$ cat src/rtl/fast_mem_pkg.sv
// fast_mem_pkg: shared types and default geometry for the frame memory read path
package fast_mem_pkg;

    localparam int DEF_ADDR_W     = 16;
    localparam int DEF_DATA_W     = 8;
    localparam int DEF_IMG_W      = 8;
    localparam int DEF_IMG_H      = 4;
    localparam int DEF_RD_LAT     = 1;
    localparam int DEF_FIFO_DEPTH = 4;

    // Coordinate width for a dimension of n pixels; a single-pixel dimension still needs one bit.
    function automatic int coord_w(input int n);
        return (n > 1) ? $clog2(n) : 1;
    endfunction

    localparam int DEF_X_W = coord_w(DEF_IMG_W);
    localparam int DEF_Y_W = coord_w(DEF_IMG_H);

    typedef enum logic [1:0] {
        IDLE,
        ISSUE,
        DRAIN,
        FIN
    } rd_state_t;

    // Pixel beat layout for the default frame geometry.
    typedef struct packed {
        logic [DEF_DATA_W-1:0] data;
        logic [DEF_X_W-1:0]    x;
        logic [DEF_Y_W-1:0]    y;
        logic                  last;
    } pix_beat_t;

endpackage

$ cat src/rtl/sync_fifo.sv
// sync_fifo: single-clock FIFO with occupancy count; head reads as zero while empty
module sync_fifo #(
    parameter int W     = 8,
    parameter int DEPTH = 4
) (
    input  logic                   clk,
    input  logic                   rst,
    input  logic                   push_i,
    input  logic [W-1:0]           wdata_i,
    input  logic                   pop_i,
    output logic [W-1:0]           rdata_o,
    output logic [$clog2(DEPTH):0] count_o,
    output logic                   empty_o,
    output logic                   full_o
);

    localparam int AW    = $clog2(DEPTH);
    localparam int CNT_W = AW + 1;

    logic [W-1:0]     mem_q [DEPTH];
    logic [AW-1:0]    wr_q, wr_d, rd_q, rd_d;
    logic [CNT_W-1:0] cnt_q, cnt_d;
    logic             do_push, do_pop;

    // A pop needs data; a push into a full FIFO is only taken alongside a pop.
    always_comb begin
        do_pop  = pop_i && cnt_q != '0;
        do_push = push_i && (cnt_q != CNT_W'(DEPTH) || do_pop);
        wr_d    = do_push ? wr_q + AW'(1) : wr_q;
        rd_d    = do_pop ? rd_q + AW'(1) : rd_q;
        cnt_d   = cnt_q + CNT_W'(do_push) - CNT_W'(do_pop);
    end

    // Storage needs no reset; only the pointers define what is valid.
    always_ff @(posedge clk) begin
        if (do_push) mem_q[wr_q] <= wdata_i;
    end

    // Pointer and occupancy registers.
    always_ff @(posedge clk) begin
        if (rst) begin
            wr_q  <= '0;
            rd_q  <= '0;
            cnt_q <= '0;
        end else begin
            wr_q  <= wr_d;
            rd_q  <= rd_d;
            cnt_q <= cnt_d;
        end
    end

    assign empty_o = cnt_q == '0;
    assign full_o  = cnt_q == CNT_W'(DEPTH);
    assign count_o = cnt_q;
    assign rdata_o = empty_o ? '0 : mem_q[rd_q];

endmodule

$ cat src/rtl/frame_mem_reader.sv
// frame_mem_reader: raster-order frame fetch from synchronous memory into a valid/ready pixel stream
module frame_mem_reader
    import fast_mem_pkg::*;
#(
    parameter int ADDR_W     = DEF_ADDR_W,
    parameter int DATA_W     = DEF_DATA_W,
    parameter int IMG_W      = DEF_IMG_W,
    parameter int IMG_H      = DEF_IMG_H,
    parameter int RD_LAT     = DEF_RD_LAT,
    parameter int FIFO_DEPTH = DEF_FIFO_DEPTH
) (
    input  logic                      clk,
    input  logic                      rst,
    input  logic                      start,
    input  logic [ADDR_W-1:0]         base_addr,
    output logic                      busy,
    output logic                      done,
    output logic                      mem_re,
    output logic [ADDR_W-1:0]         mem_addr,
    input  logic [DATA_W-1:0]         mem_rdata,
    output logic                      out_valid,
    input  logic                      out_ready,
    output logic [DATA_W-1:0]         out_data,
    output logic [coord_w(IMG_W)-1:0] out_x,
    output logic [coord_w(IMG_H)-1:0] out_y,
    output logic                      out_last
);

    localparam int XW = coord_w(IMG_W);
    localparam int YW = coord_w(IMG_H);
    localparam int BW = DATA_W + XW + YW + 1;
    localparam int CW = $clog2(FIFO_DEPTH) + 1;

    typedef struct packed {
        logic [DATA_W-1:0] data;
        logic [XW-1:0]     x;
        logic [YW-1:0]     y;
        logic              last;
    } beat_t;

    rd_state_t         state_q, state_d;
    logic [ADDR_W-1:0] addr_q, addr_d;
    logic [XW-1:0]     ix_q, ix_d;
    logic [YW-1:0]     iy_q, iy_d;
    logic [RD_LAT-1:0] vld_q;
    logic [XW-1:0]     px_q [RD_LAT];
    logic [YW-1:0]     py_q [RD_LAT];
    logic [RD_LAT-1:0] pl_q;
    logic [CW-1:0]     fifo_count, inflight, occupancy;
    logic              fifo_empty, fifo_full;
    logic              issue, pop, push, ix_end, iy_end;
    beat_t             head, push_beat;

    // Credit check: reads in flight plus buffered pixels, net of this cycle's pop, must leave a free slot.
    always_comb begin
        inflight = '0;
        for (int i = 0; i < RD_LAT; i++) inflight = inflight + CW'(vld_q[i]);
        out_valid = !fifo_empty;
        pop       = out_valid && out_ready;
        occupancy = fifo_count + inflight - CW'(pop);
        issue     = state_q == ISSUE && occupancy < CW'(FIFO_DEPTH);
        ix_end    = ix_q == XW'(IMG_W - 1);
        iy_end    = iy_q == YW'(IMG_H - 1);
        push      = vld_q[RD_LAT-1];
        push_beat = {mem_rdata, px_q[RD_LAT-1], py_q[RD_LAT-1], pl_q[RD_LAT-1]};
        busy      = state_q == ISSUE || state_q == DRAIN;
        done      = state_q == FIN;
        mem_re    = issue;
        mem_addr  = issue ? addr_q : '0;
        out_data  = head.data;
        out_x     = head.x;
        out_y     = head.y;
        out_last  = head.last;
    end

    // Frame walk: the address runs alongside the raster counters, so no multiply is needed.
    always_comb begin
        state_d = state_q;
        addr_d  = addr_q;
        ix_d    = ix_q;
        iy_d    = iy_q;
        unique case (state_q)
            IDLE: begin
                if (start) begin
                    state_d = ISSUE;
                    addr_d  = base_addr;
                    ix_d    = '0;
                    iy_d    = '0;
                end
            end
            ISSUE: begin
                if (issue) begin
                    addr_d  = addr_q + ADDR_W'(1);
                    ix_d    = ix_end ? '0 : ix_q + XW'(1);
                    iy_d    = ix_end ? iy_q + YW'(1) : iy_q;
                    state_d = (ix_end && iy_end) ? DRAIN : ISSUE;
                end
            end
            DRAIN: state_d = (pop && head.last) ? FIN : DRAIN;
            FIN:   state_d = IDLE;
            default: state_d = IDLE;
        endcase
    end

    // Control state and the read-valid pipe; reset drops any read still in flight.
    always_ff @(posedge clk) begin
        if (rst) begin
            state_q <= IDLE;
            addr_q  <= '0;
            ix_q    <= '0;
            iy_q    <= '0;
            vld_q   <= '0;
        end else begin
            state_q  <= state_d;
            addr_q   <= addr_d;
            ix_q     <= ix_d;
            iy_q     <= iy_d;
            vld_q[0] <= issue;
            for (int i = 1; i < RD_LAT; i++) vld_q[i] <= vld_q[i-1];
        end
    end

    // Coordinates travel with each read so the returning pixel knows where it sits.
    always_ff @(posedge clk) begin
        px_q[0] <= ix_q;
        py_q[0] <= iy_q;
        pl_q[0] <= ix_end && iy_end;
        for (int i = 1; i < RD_LAT; i++) begin
            px_q[i] <= px_q[i-1];
            py_q[i] <= py_q[i-1];
            pl_q[i] <= pl_q[i-1];
        end
    end

    sync_fifo #(
        .W     (BW),
        .DEPTH (FIFO_DEPTH)
    ) u_fifo (
        .clk     (clk),
        .rst     (rst),
        .push_i  (push),
        .wdata_i (push_beat),
        .pop_i   (pop),
        .rdata_o (head),
        .count_o (fifo_count),
        .empty_o (fifo_empty),
        .full_o  (fifo_full)
    );

    assert property (@(posedge clk) disable iff (rst) !(push && fifo_full && !pop));

endmodule

$ cat config.mk
export PLATFORM = ihp-sg13g2
export DESIGN_NAME = frame_mem_reader
export DESIGN_NICKNAME = d
export VERILOG_FILES = /design/src/rtl/fast_mem_pkg.sv /design/src/rtl/sync_fifo.sv /design/src/rtl/frame_mem_reader.sv
export SDC_FILE = /design/constraint.sdc
export NUM_CORES = 1
export LEC_CHECK = 0
export BUFFER_PORTS_ARGS = -buffer_cell sg13g2_buf_4
export CAP_MARGIN = 40
export CORE_ASPECT_RATIO = 0.7
export CORE_MARGIN = 20
export CORE_UTILIZATION = 62
export CTS_CLUSTER_DIAMETER = 200
export DETAILED_ROUTE_END_ITERATION = 16
export PLACE_DENSITY = 0.93
export SETUP_SLACK_MARGIN = 0.1
export SYNTH_ARGS = -nofsm -noshare
export SYNTH_HDL_FRONTEND = slang
export SYNTH_HIERARCHICAL = 1
export SYNTH_SLANG_ARGS = --single-unit
$ cat constraint.sdc
create_clock -name clk -period 3.2 [get_ports clk]
set_clock_uncertainty 0.15 [all_clocks]
set_input_delay 0.16 -clock clk [delete_from_list [all_inputs] [get_ports clk]]
set_output_delay 0.16 -clock clk [all_outputs]
set_load 0.01 [all_outputs]
==> results of run 1 <==
-- state kept, by name (all words and copies together) (netlist names), named ones only --
signal / flops
addr_q: 16
ix_q: 3
iy_q: 2
pl_q: 1
push: 1
px_q: 3
py_q: 2
state_q: 2
u_fifo/count_o: 3
u_fifo/mem_q: 56
u_fifo/rd_q: 2
u_fifo/wr_q: 2
-- layout make-up --
| type | count | area, µm² |
|---|---|---|
| inverters | 10 | 54.43 |
| fillers | 378 | 1987 |
| flip-flops and latches | 95 | 4654 |
| clock inverters | 1 | 5.443 |
| clock buffers | 17 | 749.3 |
| tie cells | 95 | 689.5 |
| multi-input cells | 278 | 3627 |
| repair buffers | 119 | 1524 |
-- power by group --
group          total, mW  switching (mW)  internal (mW)
Sequential          1.80          0.0552           1.74
Combinational      0.256           0.112          0.144
Clock               1.11           0.360          0.748
-- layer usage --
layer	wire, µm	share of wire	track usage
Metal5	55	0.0026	0
Metal2	10820	0.51	0.3004
Metal4	1882	0.090	0.01404
Metal3	8258	0.39	0.1535
-- worst min-delay path by stage --
| stage | slack, ns | end | cells after the start |
|---|---|---|---|
| after floorplan | 0.04 | py_q[0][0]$_DFF_P_ | 0 |
| after global placement | 0.06 | py_q[0][0]$_DFF_P_ | 0 |
| after detailed placement | 0.06 | py_q[0][0]$_DFF_P_ | 0 |
| after CTS | 0.004 | addr_q[4]$_SDFFE_PP0P_ | 4 |
| after global routing | 0.03 | addr_q[4]$_SDFFE_PP0P_ | 4 |
| final | 0.04 | addr_q[4]$_SDFFE_PP0P_ | 4 |
-- cell usage in the layout, fill, tap and decap left out, types with 18 or more instances in the layout --
cell type	instances
dfrbpq_1	95
tiehi	95
buf_4	61
mux2_1	49
buf_1	34
nor2_1	25
o21ai_1	25
dlygate4sd3_1	24
and2_1	21
nor2b_1	18
-- timing repair --
action / 4_1_cts / 5_1_grt
endpoints found under the hold margin: 47 / 0
setup buffers: 0 / 0
setup endpoints to repair: 0 / 0
hold buffers: 24 / 0
-- worst max-delay path, delay by kind of cell (launching register included) --
| kind | cells | cell delay [ns] |
|---|---|---|
| xor+xnor | 1 | 0.25 |
| buf+inv | 3 | 0.48 |
| flops | 1 | 0.22 |
| mux | 1 | 0.18 |
| simple gates | 4 | 0.66 |
==> impl_metrics.yaml, run 1 <==
sta:
  worst_slack_ns: 0.8130
  drv_fanout: 1
  max_freq_ghz: 0.4189
  hold_ws_ns: 0.04394
  tns_ns: 0
  grt_setup_unrepaired: "no"
  setup_violations: 0
  hold_violations: 0
  worst_slew_pin_slew_ns: 0.4712
  maxSlewHeadroom: 0.8121
  final.min_clock_period_ns: 2.387
  slew_viol_final: 0
  final.period_utilization: 0.7459
floorplanning:
  die_x_um: 181.1
  ios: 62
  die_area_mm2: 0.02514
  coreArea_mm2: 0.01329
  fp.dieH_um: 138.8
  num_tap_cells: 0
  fp-row-count: 25
  start_util: 0.6504
clock_network:
  cts.sinks: 95
  cts_resized: 0
  clock_path_buffers: 2
  cts_tree: "built"
  cts_root_buffer: "buf_8"
  clk_pin_slew_ns: 0.03
  cts_max_level: 4
  cts_made_buffers: 17
  clk_latency_ns: 0.29
grt:
  grt_pass1_vias: 4233
  antenna_found_initial: 0
  overflow: 0
  grt_max_degree: 17
  grt_pass1_wl_mm: 31.72
  grt.total_usage: 0.1120
layout:
  fin_area_mm2: 0.01130
  syn_to_final_growth_pct: 30.77
  n_antenna_cell: 0
  drive_gt1_frac: 0.1593
  final_util: 0.8505
  fin_cells: 615
  nets: 644
place:
  gp_congestion: 0.5377
  dp_hpwl_mm: 12.42
  dp_slack_ns: 1.308
  placed_area_mm2: 0.01016
  dp.cells: 573
  portBuffers: 61
run_status:
  violations: "max-fanout violations"
  status: "finished, violations left"
critical_path:
  endpoint_kind: "output pin"
  required_ns: 2.89
  r2r-end: "addr_q[7]$_SDFFE_PP0P_"
  r2r_start: "u_fifo/count_o[0]$_SDFF_PP0_"
  worstSetupStartpoint: "u_fifo/count_o[0]$_SDFF_PP0_"
  crit_path_start_kind: "register"
  cp.arrival_ns: 2.08
  cp_slowest_cell: "xnor2_1"
  worstPathMaxFanout: 8
  crit_top_cell: "buf_1"
  path_cells: "nor3_2 -> nor2b_2 -> mux2_2 -> xnor2_1 -> nor2_2 -> buf_1 -> buf_1 -> and2_1 -> buf_4"
  slowest_delay_ns: 0.25
  reg2reg_slack_ns: 0.96
  r2r_cells: 8
  crit_type: "reg -> out"
  cp-endpoint: "mem_addr[7]"
min_path:
  hp-class: "in -> reg"
  hold_path.startpoint: "base_addr[4]"
detailed_routing:
  routed_wl_mm: 21.02
  ant_nets: 0
  avgViaCountPerCell: 6.878
  drt_iter0_markers: 553
  wl_per_cell_um: 34.18
  drc: 0
  drt_pass1_iterations: 5
  vias: 4230
power:
  peakVddDrop_mv: 2.727
  power.total_mw: 3.160
  p_per_area_mw_per_mm2: 279.5
  p_leak_nw: 232.5
synth:
  syn_area_mm2: 0.008644
  syn_inst: 405
  avgSynthCellArea_um2: 21.34
  synth_warnings: 4
flow_run:
  drv_cap: 0
Note: power is estimated with default switching activity, not from simulation.
==> run 2, diff against run 1 <==
- CORE_UTILIZATION: 62 -> 52
- PLACE_DENSITY: 0.93 -> 0.83
- clock period: 3.2 -> 1.91 ns (I/O delays scaled with it)
==> run 2 against run 1 <==
  * Flip-flop and latch count stayed put
  * The flow still finishes with violations (max-fanout violations)
  * Wire length shrank 16%
  * Via count is 9.8% lower
  * Clock-buffer cell count is the same
==> impl_metrics.yaml, run 2 (synthesized netlist as in run 1, its figures left out) <==
sta:
  maxSlewHeadroom: 0.8748
  worst_slew_pin_slew_ns: 0.3139
  slew_viol_final: 0
  hold_violations: 0
  final.min_clock_period_ns: 1.841
  max_freq_ghz: 0.5432
  drv_fanout: 1
  setup_violations: 0
  final.period_utilization: 0.9639
  grt_setup_unrepaired: "yes"
  tns_ns: 0
  worst_slack_ns: 0.06889
floorplanning:
  die_area_mm2: 0.02870
  num_tap_cells: 0
  start_util: 0.5514
  die_x_um: 194.1
  fp.dieH_um: 147.9
  ios: 62
  coreArea_mm2: 0.01568
  fp-row-count: 27
detailed_routing:
  wl_per_cell_um: 27.64
  routed_wl_mm: 17.69
  wl_metal3_mm: 7.806
  ant_nets: 0
  wl_metal2_mm: 9.107
  drt_pass1_iterations: 5
  avgViaCountPerCell: 5.963
  vias: 3816
  drc: 0
  wl_metal4_um: 772
  drt_iter0_markers: 285
critical_path:
  worstPathMaxFanout: 7
  cp_slowest_cell: "nor3_2"
  worstSetupStartpoint: "u_fifo/count_o[1]$_SDFF_PP0_"
  required_ns: 1.93
  endpoint_kind: "register"
  cp.arrival_ns: 1.86
  slowest_delay_ns: 0.27
  r2r_start: "u_fifo/count_o[1]$_SDFF_PP0_"
  crit_type: "reg -> reg"
  crit_path_start_kind: "register"
  path_cells: "buf_2 -> nor3_2 -> nor2b_2 -> buf_1 -> nand2b_1 -> o21ai_1 -> nor3_2 -> buf_2 -> mux2_1"
min_path:
  hp-class: "reg -> reg"
  hold_path.startpoint: "iy_q[0]$_SDFFE_PP0P_"
clock_network:
  cts_tree: "built"
  clk_latency_ns: 0.30
  clock_path_buffers: 2
  cts_max_level: 4
  cts.sinks: 95
  clk_pin_slew_ns: 0.03
  cts_made_buffers: 17
  cts_root_buffer: "buf_8"
power:
  p_per_area_mw_per_mm2: 452.0
  peakVddDrop_mv: 5.162
  power.total_mw: 5.252
  p_leak_nw: 354.0
place:
  dp_hpwl_mm: 12.45
  dp_slack_ns: 0.2091
  portBuffers: 61
  gp_congestion: 0.5235
run_status:
  status: "finished, violations left"
  violations: "max-fanout violations"
layout:
  n_antenna_cell: 0
  regMostFlops: "u_fifo/mem_q"
  largest_reg_flops: 56
  most-common-layout-cells: "95 x tiehi, 93 x dfrbpq_1, 57 x buf_4"
  largest_registers: "u_fifo/mem_q (56), addr_q (16)"
  final_common_cell: "tiehi"
  drive_gt1_frac: 0.1859
  nets: 669
  syn_to_final_growth_pct: 34.42
grt:
  overflow: 0
  grt_pass1_wl_mm: 26.79
  antenna_found_initial: 0
  grt.total_usage: 0.08135
  grt_pass1_vias: 3939
  grt_max_degree: 17
flow_run:
  drv_cap: 0
-- run 2: changes by cell type in the layout (fill, tap and decap cells not counted), sizes merged --
cell,change
dlygate4sd3,+1
buf,+24
-- run 2: final timing paths --
kind,end,slack (ns),cells after the start
max,u_fifo/mem_q[2][1]$_DFFE_PP_,0.07,9
min reg2reg,py_q[0][0]$_DFF_P_,0.05,0
max reg2reg,u_fifo/mem_q[2][1]$_DFFE_PP_,0.07,9
min,py_q[0][0]$_DFF_P_,0.05,0
-- run 2: worst max-delay path, delay by kind of cell, from the launching register on --
kind	cells	cell delay [ns]
buf+inv	3	0.46
flops	1	0.20
compound gates	1	0.17
mux	1	0.19
simple gates	4	0.53
-- run 2: power breakdown --
group	internal (mW)	switching, mW
logic	0.254	0.161
registers	2.92	0.0764
clock network	1.25	0.590
total	4.42	0.828
-- run 2: area by class of cell --
class	count	area (µm²)
Tie cell	95	689.5
Clock buffer	17	749.3
Timing Repair Buffer	144	1822
Clock inverter	1	5.443
Fill cell	604	4057
Inverter	10	54.43
Multi-Input combinational cell	278	3641
Sequential cell	95	4658
-- run 2: through the flow --
stage | util | instances | hold WS (ns) | area [µm²]
after CTS | 0.7321 | 628 | 0.05586 | 11480
after detailed placement | 0.6494 | 575 | 0.04870 | 10180
after global placement | 0.6494 | 575 | 0.04749 | 10180
final | 0.7412 | 640 | 0.05418 | 11620
after global routing | 0.7412 | 640 | 0.06151 | 11620
after floorplan | - | 498 | -0.001783 | 9321
-- run 2: layer usage --
layer,vias up,share of wire,track usage
Metal5,-,0,0
Metal4,0,0.044,0.0003108
Metal3,131,0.44,0.1321
Metal2,1757,0.51,0.1999
Metal1,1928,-,-
-- run 2: repair_timing --
| action | in CTS | in global routing |
|---|---|---|
| setup buffers | 10 | 12 |
| setup endpoints to repair | 17 | 55 |
| pin swaps | 1 | 6 |
| endpoints found under the hold margin | 48 | 0 |
| hold buffers | 25 | 0 |
| resized for setup | 9 | 13 |
==> run 3, diff against run 2 <==
- ABC_CLOCK_PERIOD_IN_PS: not set -> 1910
- BUFFER_PORTS_ARGS: -buffer_cell sg13g2_buf_4 -> not set
- CORE_UTILIZATION: 52 -> 56
- DONT_BUFFER_PORTS: not set -> 1
- PLACE_DENSITY: 0.83 -> 0.84
==> run 3 against run 2 <==
  * Via count shrank 6.6%
  * Die area down 5.5%
  * Largest cell class unchanged
  * Combinational power decreased by 13%
  * Non-clock buffer count decreased by 67
  * The flow still finishes with violations (max-fanout violations)
  * Register-to-register slack improved by 0.09 ns
  * Sequential share of layout area up 3.7 points
==> impl_metrics.yaml, run 3 (synthesized netlist as in run 1, its figures left out) <==
critical_path:
  r2r_start: "u_fifo/count_o[0]$_SDFF_PP0_"
  worstPathMaxFanout: 8
  cp.arrival_ns: 1.77
  crit_type: "reg -> reg"
  endpoint_kind: "register"
  crit_path_start_kind: "register"
  r2r_cells: 8
  worstSetupStartpoint: "u_fifo/count_o[0]$_SDFF_PP0_"
  reg2reg_slack_ns: 0.16
  required_ns: 1.93
run_status:
  violations: "max-fanout violations"
  status: "finished, violations left"
floorplanning:
  num_tap_cells: 0
  ios: 62
  start_util: 0.5930
  die_x_um: 188.5
  fp-row-count: 26
  fp.dieH_um: 143.9
  coreArea_mm2: 0.01458
  die_area_mm2: 0.02713
layout:
  syn_to_final_growth_pct: 23.13
  regMostFlops: "u_fifo/mem_q"
  most-common-layout-cells: "95 x tiehi, 93 x dfrbpq_1, 49 x mux2_1"
  final_common_cell: "tiehi"
  nets: 602
  n_antenna_cell: 0
  drive_gt1_frac: 0.08202
  largest_reg_flops: 56
  largest_registers: "u_fifo/mem_q (56), addr_q (16)"
  fill_cells: 555
sta:
  grt_setup_unrepaired: "yes"
  hold_violations: 0
  tns_ns: 0
  final.period_utilization: 0.9146
  final.min_clock_period_ns: 1.747
  drv_fanout: 1
  hold_ws_ns: 0.04701
  setup_violations: 0
  worst_slack_ns: 0.1631
  maxSlewHeadroom: 0.8669
  slew_viol_final: 0
  worst_slew_pin_slew_ns: 0.3338
  max_freq_ghz: 0.5724
grt:
  grt_max_degree: 24
  overflow: 0
  grt_pass1_vias: 3686
  antenna_found_initial: 0
  grt_pass1_wl_mm: 25.89
  grt.total_usage: 0.08406
power:
  p_per_area_mw_per_mm2: 486.6
  peakVddDrop_mv: 3.836
  switchingPower_mw: 0.8043
  power.share.clock: 0.352
  swShare: 0.1553
  power_frac_comb: 0.070
  internal_power_mw: 4.375
  p_leak_nw: 334.4
  pwr-share-seq: 0.578
  power.total_mw: 5.179
place:
  gp_congestion: 0.5355
  portBuffers: 0
  dp_slack_ns: 0.2146
  dp_hpwl_mm: 11.56
flow_run:
  drv_cap: 0
min_path:
  hp-class: "in -> reg"
  hold_path.startpoint: "start"
  worstHoldPathCells: 4
detailed_routing:
  avgViaCountPerCell: 6.218
  wl_per_cell_um: 29.37
  drc: 0
  vias: 3563
  drt_pass1_iterations: 5
  routed_wl_mm: 16.83
  ant_nets: 0
  drt_iter0_markers: 244
clock_network:
  cts_root_buffer: "buf_8"
  cts.sinks: 95
  clock_path_buffers: 2
  clk_latency_ns: 0.29
  clk_pin_slew_ns: 0.03
  cts_made_buffers: 17
  cts_tree: "built"
  cts_max_level: 4
run 3: layout make-up:
| cell class | count | area [µm²] | area share |
|---|---|---|---|
| Multi-Input combinational cell | 278 | 3634 | 0.3415 |
| Tie cell | 95 | 689.5 | 0.06478 |
| Clock buffer | 17 | 749.3 | 0.07041 |
| Sequential cell | 95 | 4658 | 0.4376 |
| Clock inverter | 1 | 5.443 | 0.0005114 |
| Timing Repair Buffer | 77 | 852.8 | 0.08012 |
| Inverter | 10 | 54.43 | 0.005114 |
run 3: final timing paths:
check                                                    end
worst min-delay path                 addr_q[13]$_SDFFE_PP0P_
worst max register to register  u_fifo/mem_q[3][0]$_DFFE_PP_
worst min register to register            py_q[0][0]$_DFF_P_
worst max-delay path            u_fifo/mem_q[3][0]$_DFFE_PP_
run 3: per-stage QoR:
stage	instances	util	area [µm²]
after floorplan	498	-	9321
after global routing	573	0.7301	10640
after detailed placement	516	0.6390	9315
final	573	0.7301	10640
after global placement	516	0.6390	9315
after CTS	564	0.7216	10520
run 3: repair_timing:
item | CTS | global route
pin swaps | 2 | 4
setup buffers | 5 | 5
endpoints found under the setup margin | 16 | 49
endpoints found under the hold margin | 65 | 0
gates resized for setup | 2 | 11
hold buffers | 25 | 0
run 3: metal layers:
layer | GRT usage | routed length [µm] | vias to the layer above
Metal1 | - | - | 1801
Metal2 | 0.2162 | 8896 | 1625
Metal3 | 0.1297 | 7124 | 137
Metal4 | 0.003101 | 809 | 0
Metal5 | 0 | 0 | -
run 3: worst max-delay path, cell delays in order (launching register included):
cell,delay (ns)
dfrbpq_2,0.23
nor3_2,0.07
nor2b_2,0.08
buf_1,0.17
nand2b_1,0.12
o21ai_1,0.14
nor2_2,0.25
buf_4,0.22
mux2_2,0.19
run 3: power by group through the flow:
stage                     clock network, mW  registers (mW)  logic, mW
after floorplan                           0            2.98      0.259
after global placement                    0            3.01      0.282
after detailed placement                  0            3.02      0.290
after CTS                              1.85            2.99      0.341
after global routing                   1.91            3.01      0.393
final                                  1.82            3.00      0.362
